`config.mk`:
```
export PLATFORM = asap7
export DESIGN_NAME = alu_share_ctrl
export DESIGN_NICKNAME = d
export VERILOG_FILES = /design/src/rtl/alu_share_pkg.sv /design/src/rtl/alu_share_ctrl_rr_arb2.sv /design/src/rtl/alu_share_ctrl.sv
export SDC_FILE = /design/constraint.sdc
export NUM_CORES = 1
export LEC_CHECK = 0
export BUFFER_PORTS_ARGS = -buffer_cell BUFx4_ASAP7_75t_R
export CELL_PAD_IN_SITES_DETAIL_PLACEMENT = 2
export CELL_PAD_IN_SITES_GLOBAL_PLACEMENT = 2
export CORE_ASPECT_RATIO = 1.1
export CORE_MARGIN = 1
export CORE_UTILIZATION = 30
export CORNER = WC
export DETAILED_ROUTE_END_ITERATION = 10
export MAX_ROUTING_LAYER = M5
export PLACE_DENSITY_LB_ADDON = 0.25
export SLEW_MARGIN = 20
export SYNTH_ARGS = -nofsm -noshare
export SYNTH_HDL_FRONTEND = slang
export SYNTH_SLANG_ARGS = --single-unit
```
`constraint.sdc`:
```
# times in ps, capacitances in fF
create_clock -name clk -period 390 [get_ports clk]
set_clock_uncertainty 15 [all_clocks]
set_input_delay 78 -clock clk [delete_from_list [all_inputs] [get_ports clk]]
set_output_delay 78 -clock clk [all_outputs]
set_load 5 [all_outputs]
```
`src/rtl/alu_share_pkg.sv`:
```
// Shared types and opcode constants for the two-requester add/sub sequencer.
// Optional feature macro used by alu_share_ctrl: ALU_SHARE_STICKY_OVF_EN.
package alu_share_pkg;

   localparam int N = 32;

   typedef enum logic [1:0] {
      IDLE = 2'd0,
      EXEC = 2'd1,
      RESP = 2'd2
   } state_t;

   localparam logic [1:0] REQ_OP_RSVD = 2'b00;
   localparam logic [1:0] REQ_OP_SADD = 2'b01;
   localparam logic [1:0] REQ_OP_UADD = 2'b10;
   localparam logic [1:0] REQ_OP_SUB  = 2'b11;

   localparam logic [4:0] DP_OP_NOP  = 5'b00000;
   localparam logic [4:0] DP_OP_SADD = 5'b00001;
   localparam logic [4:0] DP_OP_UADD = 5'b00010;
   localparam logic [4:0] DP_OP_SUB  = 5'b00011;

   typedef struct packed {
      logic       err;
      logic [4:0] aluop;
   } op_map_t;

   // Reserved request opcode drives a NOP onto the datapath and flags an error.
   function automatic op_map_t map_op(input logic [1:0] op);
      op_map_t m;
      m.err   = 1'b0;
      m.aluop = DP_OP_NOP;
      case (op)
         REQ_OP_SADD: m.aluop = DP_OP_SADD;
         REQ_OP_UADD: m.aluop = DP_OP_UADD;
         REQ_OP_SUB:  m.aluop = DP_OP_SUB;
         default:     m.err   = 1'b1;
      endcase
      return m;
   endfunction

endpackage

```
`src/rtl/alu_share_ctrl_rr_arb2.sv`:
```
// Two-way round-robin arbiter: combinational one-hot grant, registered
// last-grant pointer that starts at 1 so requester 0 wins the first tie.
module rr_arb2 (
   input  logic       clk,
   input  logic       rst_n,
   input  logic [1:0] valid,
   input  logic       update,
   output logic [1:0] grant
);

   logic last_reg;

   always_comb begin
      grant = valid;
      if (valid == 2'b11) begin
         grant = last_reg ? 2'b01 : 2'b10;
      end
   end

   always_ff @(posedge clk or negedge rst_n) begin
      if (!rst_n) begin
         last_reg <= 1'b1;
      end else if (update && (grant != 2'b00)) begin
         last_reg <= grant[1];
      end
   end

endmodule

```
`src/rtl/alu_share_ctrl.sv`:
```
// Sequencer sharing one add/sub datapath between two valid/ready requesters.
// Define ALU_SHARE_STICKY_OVF_EN to enable the sticky overflow flag.
module alu_share_ctrl
   import alu_share_pkg::*;
(
   input  logic         clk,
   input  logic         rst_n,
   input  logic         req0_valid,
   output logic         req0_ready,
   input  logic [1:0]   req0_op,
   input  logic [N-1:0] req0_a,
   input  logic [N-1:0] req0_b,
   input  logic         req1_valid,
   output logic         req1_ready,
   input  logic [1:0]   req1_op,
   input  logic [N-1:0] req1_a,
   input  logic [N-1:0] req1_b,
   output logic [N-1:0] dp_a,
   output logic [N-1:0] dp_b,
   output logic [4:0]   dp_aluop,
   input  logic [N-1:0] dp_sum,
   input  logic         dp_cout,
   input  logic         dp_neg,
   input  logic         dp_ovf,
   input  logic         dp_zero,
   output logic         resp_valid,
   input  logic         resp_ready,
   output logic         resp_id,
   output logic [N-1:0] resp_result,
   output logic         resp_cout,
   output logic         resp_neg,
   output logic         resp_ovf,
   output logic         resp_zero,
   output logic         resp_err,
   output logic         busy,
   output logic         sticky_ovf,
   input  logic         sticky_clr
);

   state_t         state_reg, state_next;
   logic [1:0]     req_valid, grant, req_ready;
   logic           grant_en, sel;
   logic [1:0]     op_sel;
   logic [N-1:0]   a_sel, b_sel;
   op_map_t        map_sel;

   logic [N-1:0]   dp_a_reg, dp_b_reg, resp_result_reg;
   logic [4:0]     dp_aluop_reg;
   logic           id_reg, err_reg;
   logic           resp_id_reg, resp_err_reg;
   logic           resp_cout_reg, resp_neg_reg, resp_ovf_reg, resp_zero_reg;

   assign req_valid = {req1_valid, req0_valid};
   assign grant_en  = (state_reg == IDLE);

   rr_arb2 u_arb (
      .clk    (clk),
      .rst_n  (rst_n),
      .valid  (req_valid),
      .update (grant_en),
      .grant  (grant)
   );

   generate
      for (genvar gi = 0; gi < 2; gi++) begin : g_ready
         assign req_ready[gi] = grant_en & grant[gi];
      end
   endgenerate

   assign req0_ready = req_ready[0];
   assign req1_ready = req_ready[1];

   assign sel     = grant[1];
   assign op_sel  = sel ? req1_op : req0_op;
   assign a_sel   = sel ? req1_a  : req0_a;
   assign b_sel   = sel ? req1_b  : req0_b;
   assign map_sel = map_op(op_sel);

   always_comb begin
      state_next = state_reg;
      case (state_reg)
         IDLE:    if (req_valid != 2'b00) state_next = EXEC;
         EXEC:    state_next = RESP;
         RESP:    if (resp_ready) state_next = IDLE;
         default: state_next = IDLE;
      endcase
   end

   always_ff @(posedge clk or negedge rst_n) begin
      if (!rst_n) begin
         state_reg <= IDLE;
      end else begin
         state_reg <= state_next;
      end
   end

   // Operands are sampled only on the grant edge; they hold otherwise.
   always_ff @(posedge clk or negedge rst_n) begin
      if (!rst_n) begin
         dp_a_reg     <= '0;
         dp_b_reg     <= '0;
         dp_aluop_reg <= DP_OP_NOP;
         id_reg       <= 1'b0;
         err_reg      <= 1'b0;
      end else if (req_ready != 2'b00) begin
         dp_a_reg     <= a_sel;
         dp_b_reg     <= b_sel;
         dp_aluop_reg <= map_sel.aluop;
         id_reg       <= sel;
         err_reg      <= map_sel.err;
      end
   end

   always_ff @(posedge clk or negedge rst_n) begin
      if (!rst_n) begin
         resp_result_reg <= '0;
         resp_cout_reg   <= 1'b0;
         resp_neg_reg    <= 1'b0;
         resp_ovf_reg    <= 1'b0;
         resp_zero_reg   <= 1'b0;
         resp_id_reg     <= 1'b0;
         resp_err_reg    <= 1'b0;
      end else if (state_reg == EXEC) begin
         resp_result_reg <= err_reg ? '0 : dp_sum;
         resp_cout_reg   <= ~err_reg & dp_cout;
         resp_neg_reg    <= ~err_reg & dp_neg;
         resp_ovf_reg    <= ~err_reg & dp_ovf;
         resp_zero_reg   <= ~err_reg & dp_zero;
         resp_id_reg     <= id_reg;
         resp_err_reg    <= err_reg;
      end
   end

`ifdef ALU_SHARE_STICKY_OVF_EN
   logic sticky_ovf_reg;

   // Set takes priority over a same-edge clear.
   always_ff @(posedge clk or negedge rst_n) begin
      if (!rst_n) begin
         sticky_ovf_reg <= 1'b0;
      end else if ((state_reg == EXEC) && !err_reg && dp_ovf) begin
         sticky_ovf_reg <= 1'b1;
      end else if (sticky_clr) begin
         sticky_ovf_reg <= 1'b0;
      end
   end

   assign sticky_ovf = sticky_ovf_reg;
`else
   logic unused_sticky_clr;
   assign unused_sticky_clr = sticky_clr;
   assign sticky_ovf        = 1'b0;
`endif

   assign dp_a        = dp_a_reg;
   assign dp_b        = dp_b_reg;
   assign dp_aluop    = dp_aluop_reg;
   assign resp_valid  = (state_reg == RESP);
   assign resp_id     = resp_id_reg;
   assign resp_result = resp_result_reg;
   assign resp_cout   = resp_cout_reg;
   assign resp_neg    = resp_neg_reg;
   assign resp_ovf    = resp_ovf_reg;
   assign resp_zero   = resp_zero_reg;
   assign resp_err    = resp_err_reg;
   assign busy        = (state_reg != IDLE);

endmodule

```
# Word-level counts from Yosys, hierarchy flattened
# Cells that the tools add are included.
# word_totals
reg_bits,112
latch_bits,0
ram_bits,0
romBits,0
output_inout_bits,112
elab_cells,48
n_memories,0
# op_classes
add_sub_neg,0
n_mul,0
div,0
n_lt_le_gt_ge,0
n_eq_ne,8
n_shift,0
muxes,11
bitwise_logic,7
reduce_logical,8
# op_table
op,n
$mux W32,3
$pmux W2 S3,2
$mux W2,5
$eq A2 B2 Y1 const B,4
$reduce_bool A2 Y1,4
$and A1 B1 Y1,6
$eq A2 B1 Y1 const B,2
$ne A2 B1 Y1 const B,2
$reduce_or A3 Y1,1
$logic_not A2 Y1,1
$reduce_and A2 Y1,1
$logic_and A1 B1 Y1,1
$mux W1,1
$not A1 Y1,1

# Longest topological paths before layout
# Gate-level depths: netlist of run 1.
# logic_depth
depth_word,6
mapped_depth,7

# Modules after synthesis
# A second synthesis of run 1 with hierarchy kept.
# unflattened
hier_cells,631
area_unflattened_um2,84.345
# by_module_without_submodules
module,instances,cells_each,area_per_inst_um2,seq_area_each_um2
alu_share_ctrl,1,623,83.368,40.941
rr_arb2,1,8,0.977,0.379

# Worst setup path before layout of run 1
# Ideal clock, no wire load.
# synth_path
kind,reg2reg
from,reg state_reg[1]
to,reg dp_b_reg[22] (netlist: dp_b[22])
setup_ps,34.0
arrival_ps,319.6
t_required_ps,341.0
path_slack_ps,21.4
path_stages_with_launch,8
period_less_slack_ps,368.6
cell_sequence,DFFASRHQNx1 AND2x4 INVx3 AO21x2 BUFx12f BUFx12f NAND2x1 OA21x2
# synth_via
elab_chain_len,3
elab_cells_between_ends,4
# synth_lines
element,line,source
start: declaration,alu_share_ctrl.sv:40,"state_t state_reg, state_next;"
start signal: assignment,alu_share_ctrl.sv:93,state_reg <= state_next;
$logic_not A2 Y1 *,alu_share_ctrl.sv:54,assign grant_en = (state_reg == IDLE);
$and A1 B1 Y1,alu_share_ctrl.sv:66,assign req_ready[gi] = grant_en & grant[gi];
$reduce_bool A2 Y1 *,alu_share_ctrl.sv:105,end else if (req_ready != 2'b00) begin
end signal: assignment,alu_share_ctrl.sv:107,dp_b_reg <= b_sel;
end: declaration,alu_share_ctrl.sv:47,"logic [N-1:0] dp_a_reg, dp_b_reg, resp_result_reg;"
# Every way passes the cells marked *; elsewhere a longest branch is shown, timed or not.
# A chain may end at the register's enable or synchronous reset.

# Worst setup path after layout of run 1
# layout_path
from,reg state_reg[0]
to,out req0_ready
# layout_via
elab_chain_len,2
# layout_lines
element,line,source
$logic_not A2 Y1,alu_share_ctrl.sv:54,
$and A1 B1 Y1,alu_share_ctrl.sv:66,
end: declaration,alu_share_ctrl.sv:9,"output logic req0_ready,"
# Every way passes these cells.

==> summary.txt, run 1 <==
Placed design
  – Count of buffers inserted at the top-level ports: 280
  – # placed instances: 1129
  – Worst slack, placed: 15.0 ps
  – Gpl congestion: 0.569
  – HPWL after DPL: 2000 um

STA
  – Sum of negative setup slack: -88.2 ps
  – Final hold slack: 16.4 ps
  – Fmax: 2.32 GHz
  – Count of final max-slew check failures: 0
  – Shortest clock period the worst path allows after layout: 432 ps
  – Unrepaired setup endpoints after global routing: true
  – Final-report hold violation count: 0
  – Worst-margin pin slew: 109 ps
  – Count of endpoints failing setup in the final report: 4
  – Final worst-path cycle share: 111%
  – Worst rel slew slack: 66.0%
  – Final worst setup slack: -41.6 ps

Clock network
  – Maximum clock insertion buffer count: 2
  – Clock tree from TritonCTS: done
  – Clk Latency, worst-skew pair: 99 ps
  – H-Tree Depth: 3
  – CTS buffer count: 9
  – CTS root buf: BUFx4
  – Clock net sink count: 109
  – Post-CTS clock slew at the launch and capture registers of the worst setup and hold paths: 46 ps

Detailed routing
  – Count of vias placed by the detailed router: 7284
  – Vias per std cell: 6.28
  – Wire length per cell: 2.26 um
  – Drt first-iter violations: 168
  – DRC violation count after routing: 0
  – Post-route ant nets: 0
  – Total wirelength of the detailed-routed design: 2630 um
  – Pre-antenna DRT Iters: 4

Worst setup path
  – Worst flop-to-flop path endpoint: dp_b[30]$_DFFE_PN0P_
  – Max Fanout on Critical Path: 2
  – Startpoint of the worst-slack reg-to-reg timing path: state_reg[1]$_DFFE_PN0P_
  – Worst R2R Path Depth: 7
  – Arrival time of data at the critical path endpoint: 339 ps
  – Kind of end point of the critical path: output pin
  – Worst setup path class: reg -> out
  – R2r setup slk: 3 ps
  – Type of origin of the critical path: flip-flop
  – Data required time of the critical path: 297 ps

Synthesis
  – Sequential area share after synthesis: 47.7%
  – Biggest area consumer among synthesized cells: DFFASRHQNx1
  – Area contributors post-synth: DFFASRHQNx1, AO21x1, OA211x2
  – Post-synth design cell area: 86.6 sq um
  – Synthesized netlist cell count: 640
  – Most common flop cell mapped by yosys: DFFASRHQNx1
  – Most common cell in the netlist: INVx1
  – Total number of yosys warnings: 1
  – Netlist cell types: 21
  – Average size of a mapped cell: 0.135 sq um
  – Post-synthesis async set-or-reset flop share: 100%
  – Commonest cells post-synth: INVx1, DFFASRHQNx1, AO21x1
  – Number of register bits inferred by synthesis: 109
  – Top-area cell type share of the netlist area: 47.7%

Power and ir drop
  – Power per cell area: 14400 nW/um^2
  – Leakage: 1350 nW
  – Maximum vdd ir drop: 4.22 mV
  – Total power consumption of the routed design: 1.81 mW

Global route
  – Global-route usage over all layers: 11.4%
  – Vias in the first global route: 7316
  – Gr ovfl total: 0
  – Largest net degree at the start of global routing: 50
  – Wire length of the first global-routing pass: 3960 um

Min path
  – Worst Hold Endpoint: resp_result[1]$_DFFE_PN0P_
  – Min-Delay Path Class: in -> reg
  – Critical hold path startpoint: dp_sum[1]
  – Hold Path Stages: 3

Die
  – I/O Pins: 286
  – Floorplan core area: 283 sq um
  – Count of standard-cell rows: 65
  – Effective utilization at floorplan: 30.6%
  – DIE AREA: 361 sq um
  – Width of the die: 18.2 um
  – Die extent in y: 19.8 um

Layout
  – Fraction of final layout cells sized beyond drive strength 1: 47.1%
  – Final non-filler cell total: 1160
  – Number of nets in the layout: 1200
  – Combined area of the multi-input logic cells: 34.5 sq um
  – Storage cell area: 41.3 sq um
  – Count of antenna diodes in the layout: 0
  – Layout filler cell count: 1894
  – P&R area growth vs syn: 45.0%

Outcome
  – Run status: complete, but fails checks
  – Violated checks: setup timing

Job
  – Max-cap violations: 0
-- cell usage in the layout (no fill, tap or decap) --
cell / count
AND3x1: 36
NOR2x2: 1
AND2x4: 2
TIEHIx1: 109
INVx3: 2
OR3x1: 1
BUFx4: 284
INVx2: 2
INVx1: 110
BUFx12f: 5
BUFx3: 7
AO21x2: 2
INVx6: 1
BUFx6f: 15
DFFASRHQNx1: 109
NOR2x1: 2
BUFx8: 2
AND2x2: 1
AO21x1: 106
OA211x2: 68
BUFx10: 4
NAND2x1: 68
NAND2x2: 1
TIELOx1: 4
BUFx2: 14
OA21x2: 69
BUFx5: 3
BUFx4f: 2
-- repair_timing --
action / CTS / global route
gates cloned: 0 / 2
setup endpoints to repair: 4 / 57
pin swaps: 2 / 1
endpoints found under the hold margin: 36 / 0
hold buffers: 5 / 0
resized for setup: 11 / 29
setup buffers: 4 / 3
-- routing by layer --
metal / vias to the layer above / global-route usage, % / routed length (um) / share of wire, %
M2: 3912 / 18.5 / 958 / 36
M5: 0 / 4.23 / 207 / 7.9
M7: - / - / 0 / 0
M6: 0 / - / 0 / 0
M1: 2757 / - / - / -
M3: 438 / 15.7 / 1130 / 43
M4: 177 / 5.12 / 325 / 12
-- critical path: stages (launching register included) --
cell and delay, ps:
DFFASRHQNx1 106, AND2x4 44, OA211x2 56, BUFx6f 33
-- worst max path at each step --
| stage | startpoint | endpoint | slack, ps |
|---|---|---|---|
| finish | state_reg[0]$_DFFE_PN0P_ | req0_ready | -42 |
| global route | state_reg[1]$_DFFE_PN0P_ | req0_ready | -61 |
| CTS | state_reg[1]$_DFFE_PN0P_ | req0_ready | -46 |
| detailed placement | req1_valid | dp_b[12]$_DFFE_PN0P_ | 15 |
| global placement | req1_valid | dp_a[18]$_DFFE_PN0P_ | 15 |
| floorplan | state_reg[1]$_DFFE_PN0P_ | dp_b[22]$_DFFE_PN0P_ | 21 |
-- area by class of cell --
type	instances	area share (%)
clock inverters	2	0.151
multi-input cells	357	27.5
repair buffers	323	27.3
clock buffers	13	1.23
well taps	130	3.02
inverters	113	3.98
flip-flops and latches	109	32.9
tie cells	113	3.94
-- power by group --
group	internal (mW)	switching [mW]	total [mW]	leakage [nW]
combinational	0.535	0.598	1.13	1050
clock	0.0590	0.0838	0.143	29.8
sequential	0.463	0.0743	0.537	266
-- kinds of logic after synthesis --
family                 count (synthesis)  synth area share, %
AOI/OAI and AO/OA                    245                 28.2
buffers and inverters                172                 12.6
and+or+nand+nor                      112                 11.4
DFF                                  109                 47.7
other                                  2                0.101
-- metrics by stage --
| step | area [sq um] | utilization [%] |
|---|---|---|
| after floorplan | 91.5 | - |
| after global placement | 121 | 42.7 |
| after detailed placement | 121 | 42.7 |
| after CTS | 124 | 43.6 |
| after global routing | 126 | 44.3 |
| final | 126 | 44.3 |
No activity file was read; power rests on OpenSTA's default activity.
==> inputs of run 2 (changes only) <==
--- a/config.mk
+++ b/config.mk
@@ -5,12 +5,13 @@
 export SDC_FILE = /design/constraint.sdc
 export NUM_CORES = 1
 export LEC_CHECK = 0
+export ABC_AREA = 1
 export BUFFER_PORTS_ARGS = -buffer_cell BUFx4_ASAP7_75t_R
 export CELL_PAD_IN_SITES_DETAIL_PLACEMENT = 2
 export CELL_PAD_IN_SITES_GLOBAL_PLACEMENT = 2
 export CORE_ASPECT_RATIO = 1.1
 export CORE_MARGIN = 1
-export CORE_UTILIZATION = 30
+export CORE_UTILIZATION = 31
 export CORNER = WC
 export DETAILED_ROUTE_END_ITERATION = 10
 export MAX_ROUTING_LAYER = M5
==> run 2 against run 1 <==
Against the previous run: the flow still finishes with violations (setup timing); routed wire length rose by 24%; synthesized cell count fell by 18%; flip-flop and latch count did not move; sequential share of layout area fell by 3.2 points; register-to-register slack got worse by 54 ps; final area rose by 11%; global-route usage rose by 2.8 points; core utilization rose by 9.6 points; power rose by 2.7%; final cell count rose by 8.1%; fmax fell by 2.1%; setup slack got worse by 9.1 ps; largest power group unchanged; highest routed layer unchanged.
==> summary.txt, run 2 <==
Min path
  – Min-Delay Path Class: in -> reg
  – Hold Path Stages: 4

Clock network
  – H-Tree Depth: 3
  – Maximum clock insertion buffer count: 2
  – Clock net sink count: 109
  – Post-CTS clock slew at the launch and capture registers of the worst setup and hold paths: 50 ps
  – CTS root buf: BUFx4
  – Clock tree from TritonCTS: done
  – Clk Latency, worst-skew pair: 100 ps
  – CTS buffer count: 9

Placed design
  – Count of buffers inserted at the top-level ports: 280
  – Worst slack, placed: 1.62 ps
  – Gpl congestion: 0.603
  – HPWL after DPL: 1930 um

Layout
  – Fraction of final layout cells sized beyond drive strength 1: 49.5%
  – Layout filler cell count: 1787
  – Commonest non-fill, non-tap cells in the layout: BUFx4, BUFx2, INVx1
  – Leading cell type in the layout, fill and taps excluded: BUFx4
  – Number of nets in the layout: 1299
  – P&R area growth vs syn: 71.4%
  – Count of antenna diodes in the layout: 0

Outcome
  – Run status: complete, but fails checks
  – Violated checks: setup timing

Synthesis
  – Netlist cell types: 23
  – Top-area cell type share of the netlist area: 51.0%
  – Area contributors post-synth: DFFASRHQNx1, OAI22x1, OAI21x1
  – Most common cell in the netlist: INVx1
  – Most common flop cell mapped by yosys: DFFASRHQNx1
  – Commonest cells post-synth: INVx1, DFFASRHQNx1, NOR2x1
  – Number of register bits inferred by synthesis: 109
  – Post-synthesis async set-or-reset flop share: 100%
  – Biggest area consumer among synthesized cells: DFFASRHQNx1
  – Sequential area share after synthesis: 51.0%
  – Post-synth design cell area: 81.1 sq um
  – Average size of a mapped cell: 0.155 sq um
  – Total number of yosys warnings: 1
  – Synthesized netlist cell count: 524

Detailed routing
  – Pre-antenna DRT Iters: 4
  – Post-route ant nets: 0
  – Count of vias placed by the detailed router: 7750
  – Max layer used: M5
  – Vias per std cell: 6.18
  – Wire length per cell: 2.59 um
  – M2 layer wirelength in the final routing: 1030 um
  – M3 Wirelength: 1770 um
  – DRC violation count after routing: 0
  – Detailed-routed wire length on M4: 271 um
  – Drt first-iter violations: 68
  – Total wirelength of the detailed-routed design: 3240 um

Worst setup path
  – Worst setup path class: reg -> reg
  – Worst flop-to-flop path endpoint: dp_aluop[0]$_DFFE_PN0P_
  – Startpoint of the worst-slack reg-to-reg timing path: state_reg[0]$_DFFE_PN0P_
  – Max Fanout on Critical Path: 7
  – Data required time of the critical path: 449 ps
  – Worst R2R Path Depth: 9
  – Type of origin of the critical path: flip-flop
  – R2r setup slk: -51 ps
  – Kind of end point of the critical path: flip-flop
  – Capturing element of the worst setup path: dp_aluop[0]$_DFFE_PN0P_
  – Launch point of the critical path: state_reg[0]$_DFFE_PN0P_
  – Arrival time of data at the critical path endpoint: 500 ps

Global route
  – Largest net degree at the start of global routing: 38
  – Wire length of the first global-routing pass: 4500 um
  – Gr ovfl total: 0
  – Global-route usage over all layers: 14.2%
  – Vias in the first global route: 7864

STA
  – Final-report hold violation count: 0
  – Count of endpoints failing setup in the final report: 57
  – Shortest clock period the worst path allows after layout: 441 ps
  – Count of final max-slew check failures: 0
  – Sum of negative setup slack: -1542 ps
  – Final worst-path cycle share: 113%
  – Fmax: 2.27 GHz
  – Final worst setup slack: -50.6 ps
  – Unrepaired setup endpoints after global routing: true
  – Worst-margin pin slew: 225 ps
  – Worst rel slew slack: 29.7%

Die
  – DIE AREA: 330 sq um
  – I/O Pins: 286
  – Die extent in y: 19.0 um
  – Width of the die: 17.4 um
  – Count of standard-cell rows: 62
  – Floorplan core area: 258 sq um
  – Effective utilization at floorplan: 31.5%

Job
  – Max-cap violations: 0

Power and ir drop
  – Power per cell area: 13400 nW/um^2
  – Leakage: 1480 nW
  – Maximum vdd ir drop: 5.20 mV
[run 2: final cells by class]
class	instances	area (sq um)	share of cell area [%]
Timing Repair Buffer	519	50.7	36.5
Multi-Input combinational cell	258	30.8	22.2
Clock inverter	6	1.28	0.924
Sequential cell	109	41.3	29.7
Tap cell	124	3.62	2.60
Clock buffer	10	1.09	0.787
Tie cell	113	4.94	3.56
Inverter	115	5.15	3.70
[run 2: per-layer routing]
metal  track usage [%]  up-vias
M7                   -        -
M6                   -        0
M5                4.19        0
M4                3.69      179
M3                24.8      524
M2                20.2     4263
M1                   -     2784
[run 2: stage by stage]
step | instance area, sq um | power [mW] | cells | util, % | hold slack (ps)
floorplan | 85.9 | 1.20 | 635 | - | 20.2
global placement | 117 | 1.51 | 1029 | 45.6 | 66.9
detailed placement | 117 | 1.53 | 1029 | 45.6 | 67.6
CTS | 133 | 1.71 | 1218 | 51.7 | 0.280
global route | 139 | 1.92 | 1254 | 53.9 | 2.92
finish | 139 | 1.86 | 1254 | 53.9 | 6.02
[run 2: timing repair]
action | 4_1_cts | 5_1_grt
hold buffers | 168 | 2
setup buffers | 5 | 25
cloned | 0 | 11
pin swaps | 3 | 2
resized for setup | 18 | 69
hold endpoints to repair | 134 | 2
endpoints found under the setup margin | 4 | 106
[run 2: how the worst min path moves through the flow]
| stage | start | end | slack [ps] |
|---|---|---|---|
| finish | req0_op[1] | err_reg$_DFFE_PN0P_ | 6 |
| global route | req0_op[1] | err_reg$_DFFE_PN0P_ | 3 |
| CTS | req1_b[6] | dp_b[6]$_DFFE_PN0P_ | 0.3 |
| detailed placement | dp_a[10]$_DFFE_PN0P_ | dp_a[10]$_DFFE_PN0P_ | 68 |
| global placement | dp_a[18]$_DFFE_PN0P_ | dp_a[18]$_DFFE_PN0P_ | 67 |
| floorplan | rst_n | u_arb.last_reg$_DFFE_PN1P_ | 20 |
[run 2: worst max-delay path, stage by stage, from the launching register on]
cell and delay [ps]:
DFFASRHQNx1 124, NAND2x2 33, BUFx2 33, BUFx3 26, NOR2x2 23, BUFx6f 35
BUFx12f 29, BUFx2 36, NAND3x2 26, AND2x2 34
[run 2: cells by family (layout without fill, tap and decap cells)]
kind of cell	after synthesis	after routing	share of synthesized area, %
AO/OA/AOI/OAI	175	175	28.0
other	2	113	0.108
flip-flops	109	109	51.0
AND/OR/NAND/NOR	83	83	9.37
buffers and inverters	155	650	11.5
[run 2: power by group]
part,total (mW),leakage (nW),switching [mW],internal [mW]
sequential,0.525,254,0.0812,0.444
clock,0.146,29.0,0.0970,0.0488
combinational,1.19,1200,0.647,0.543
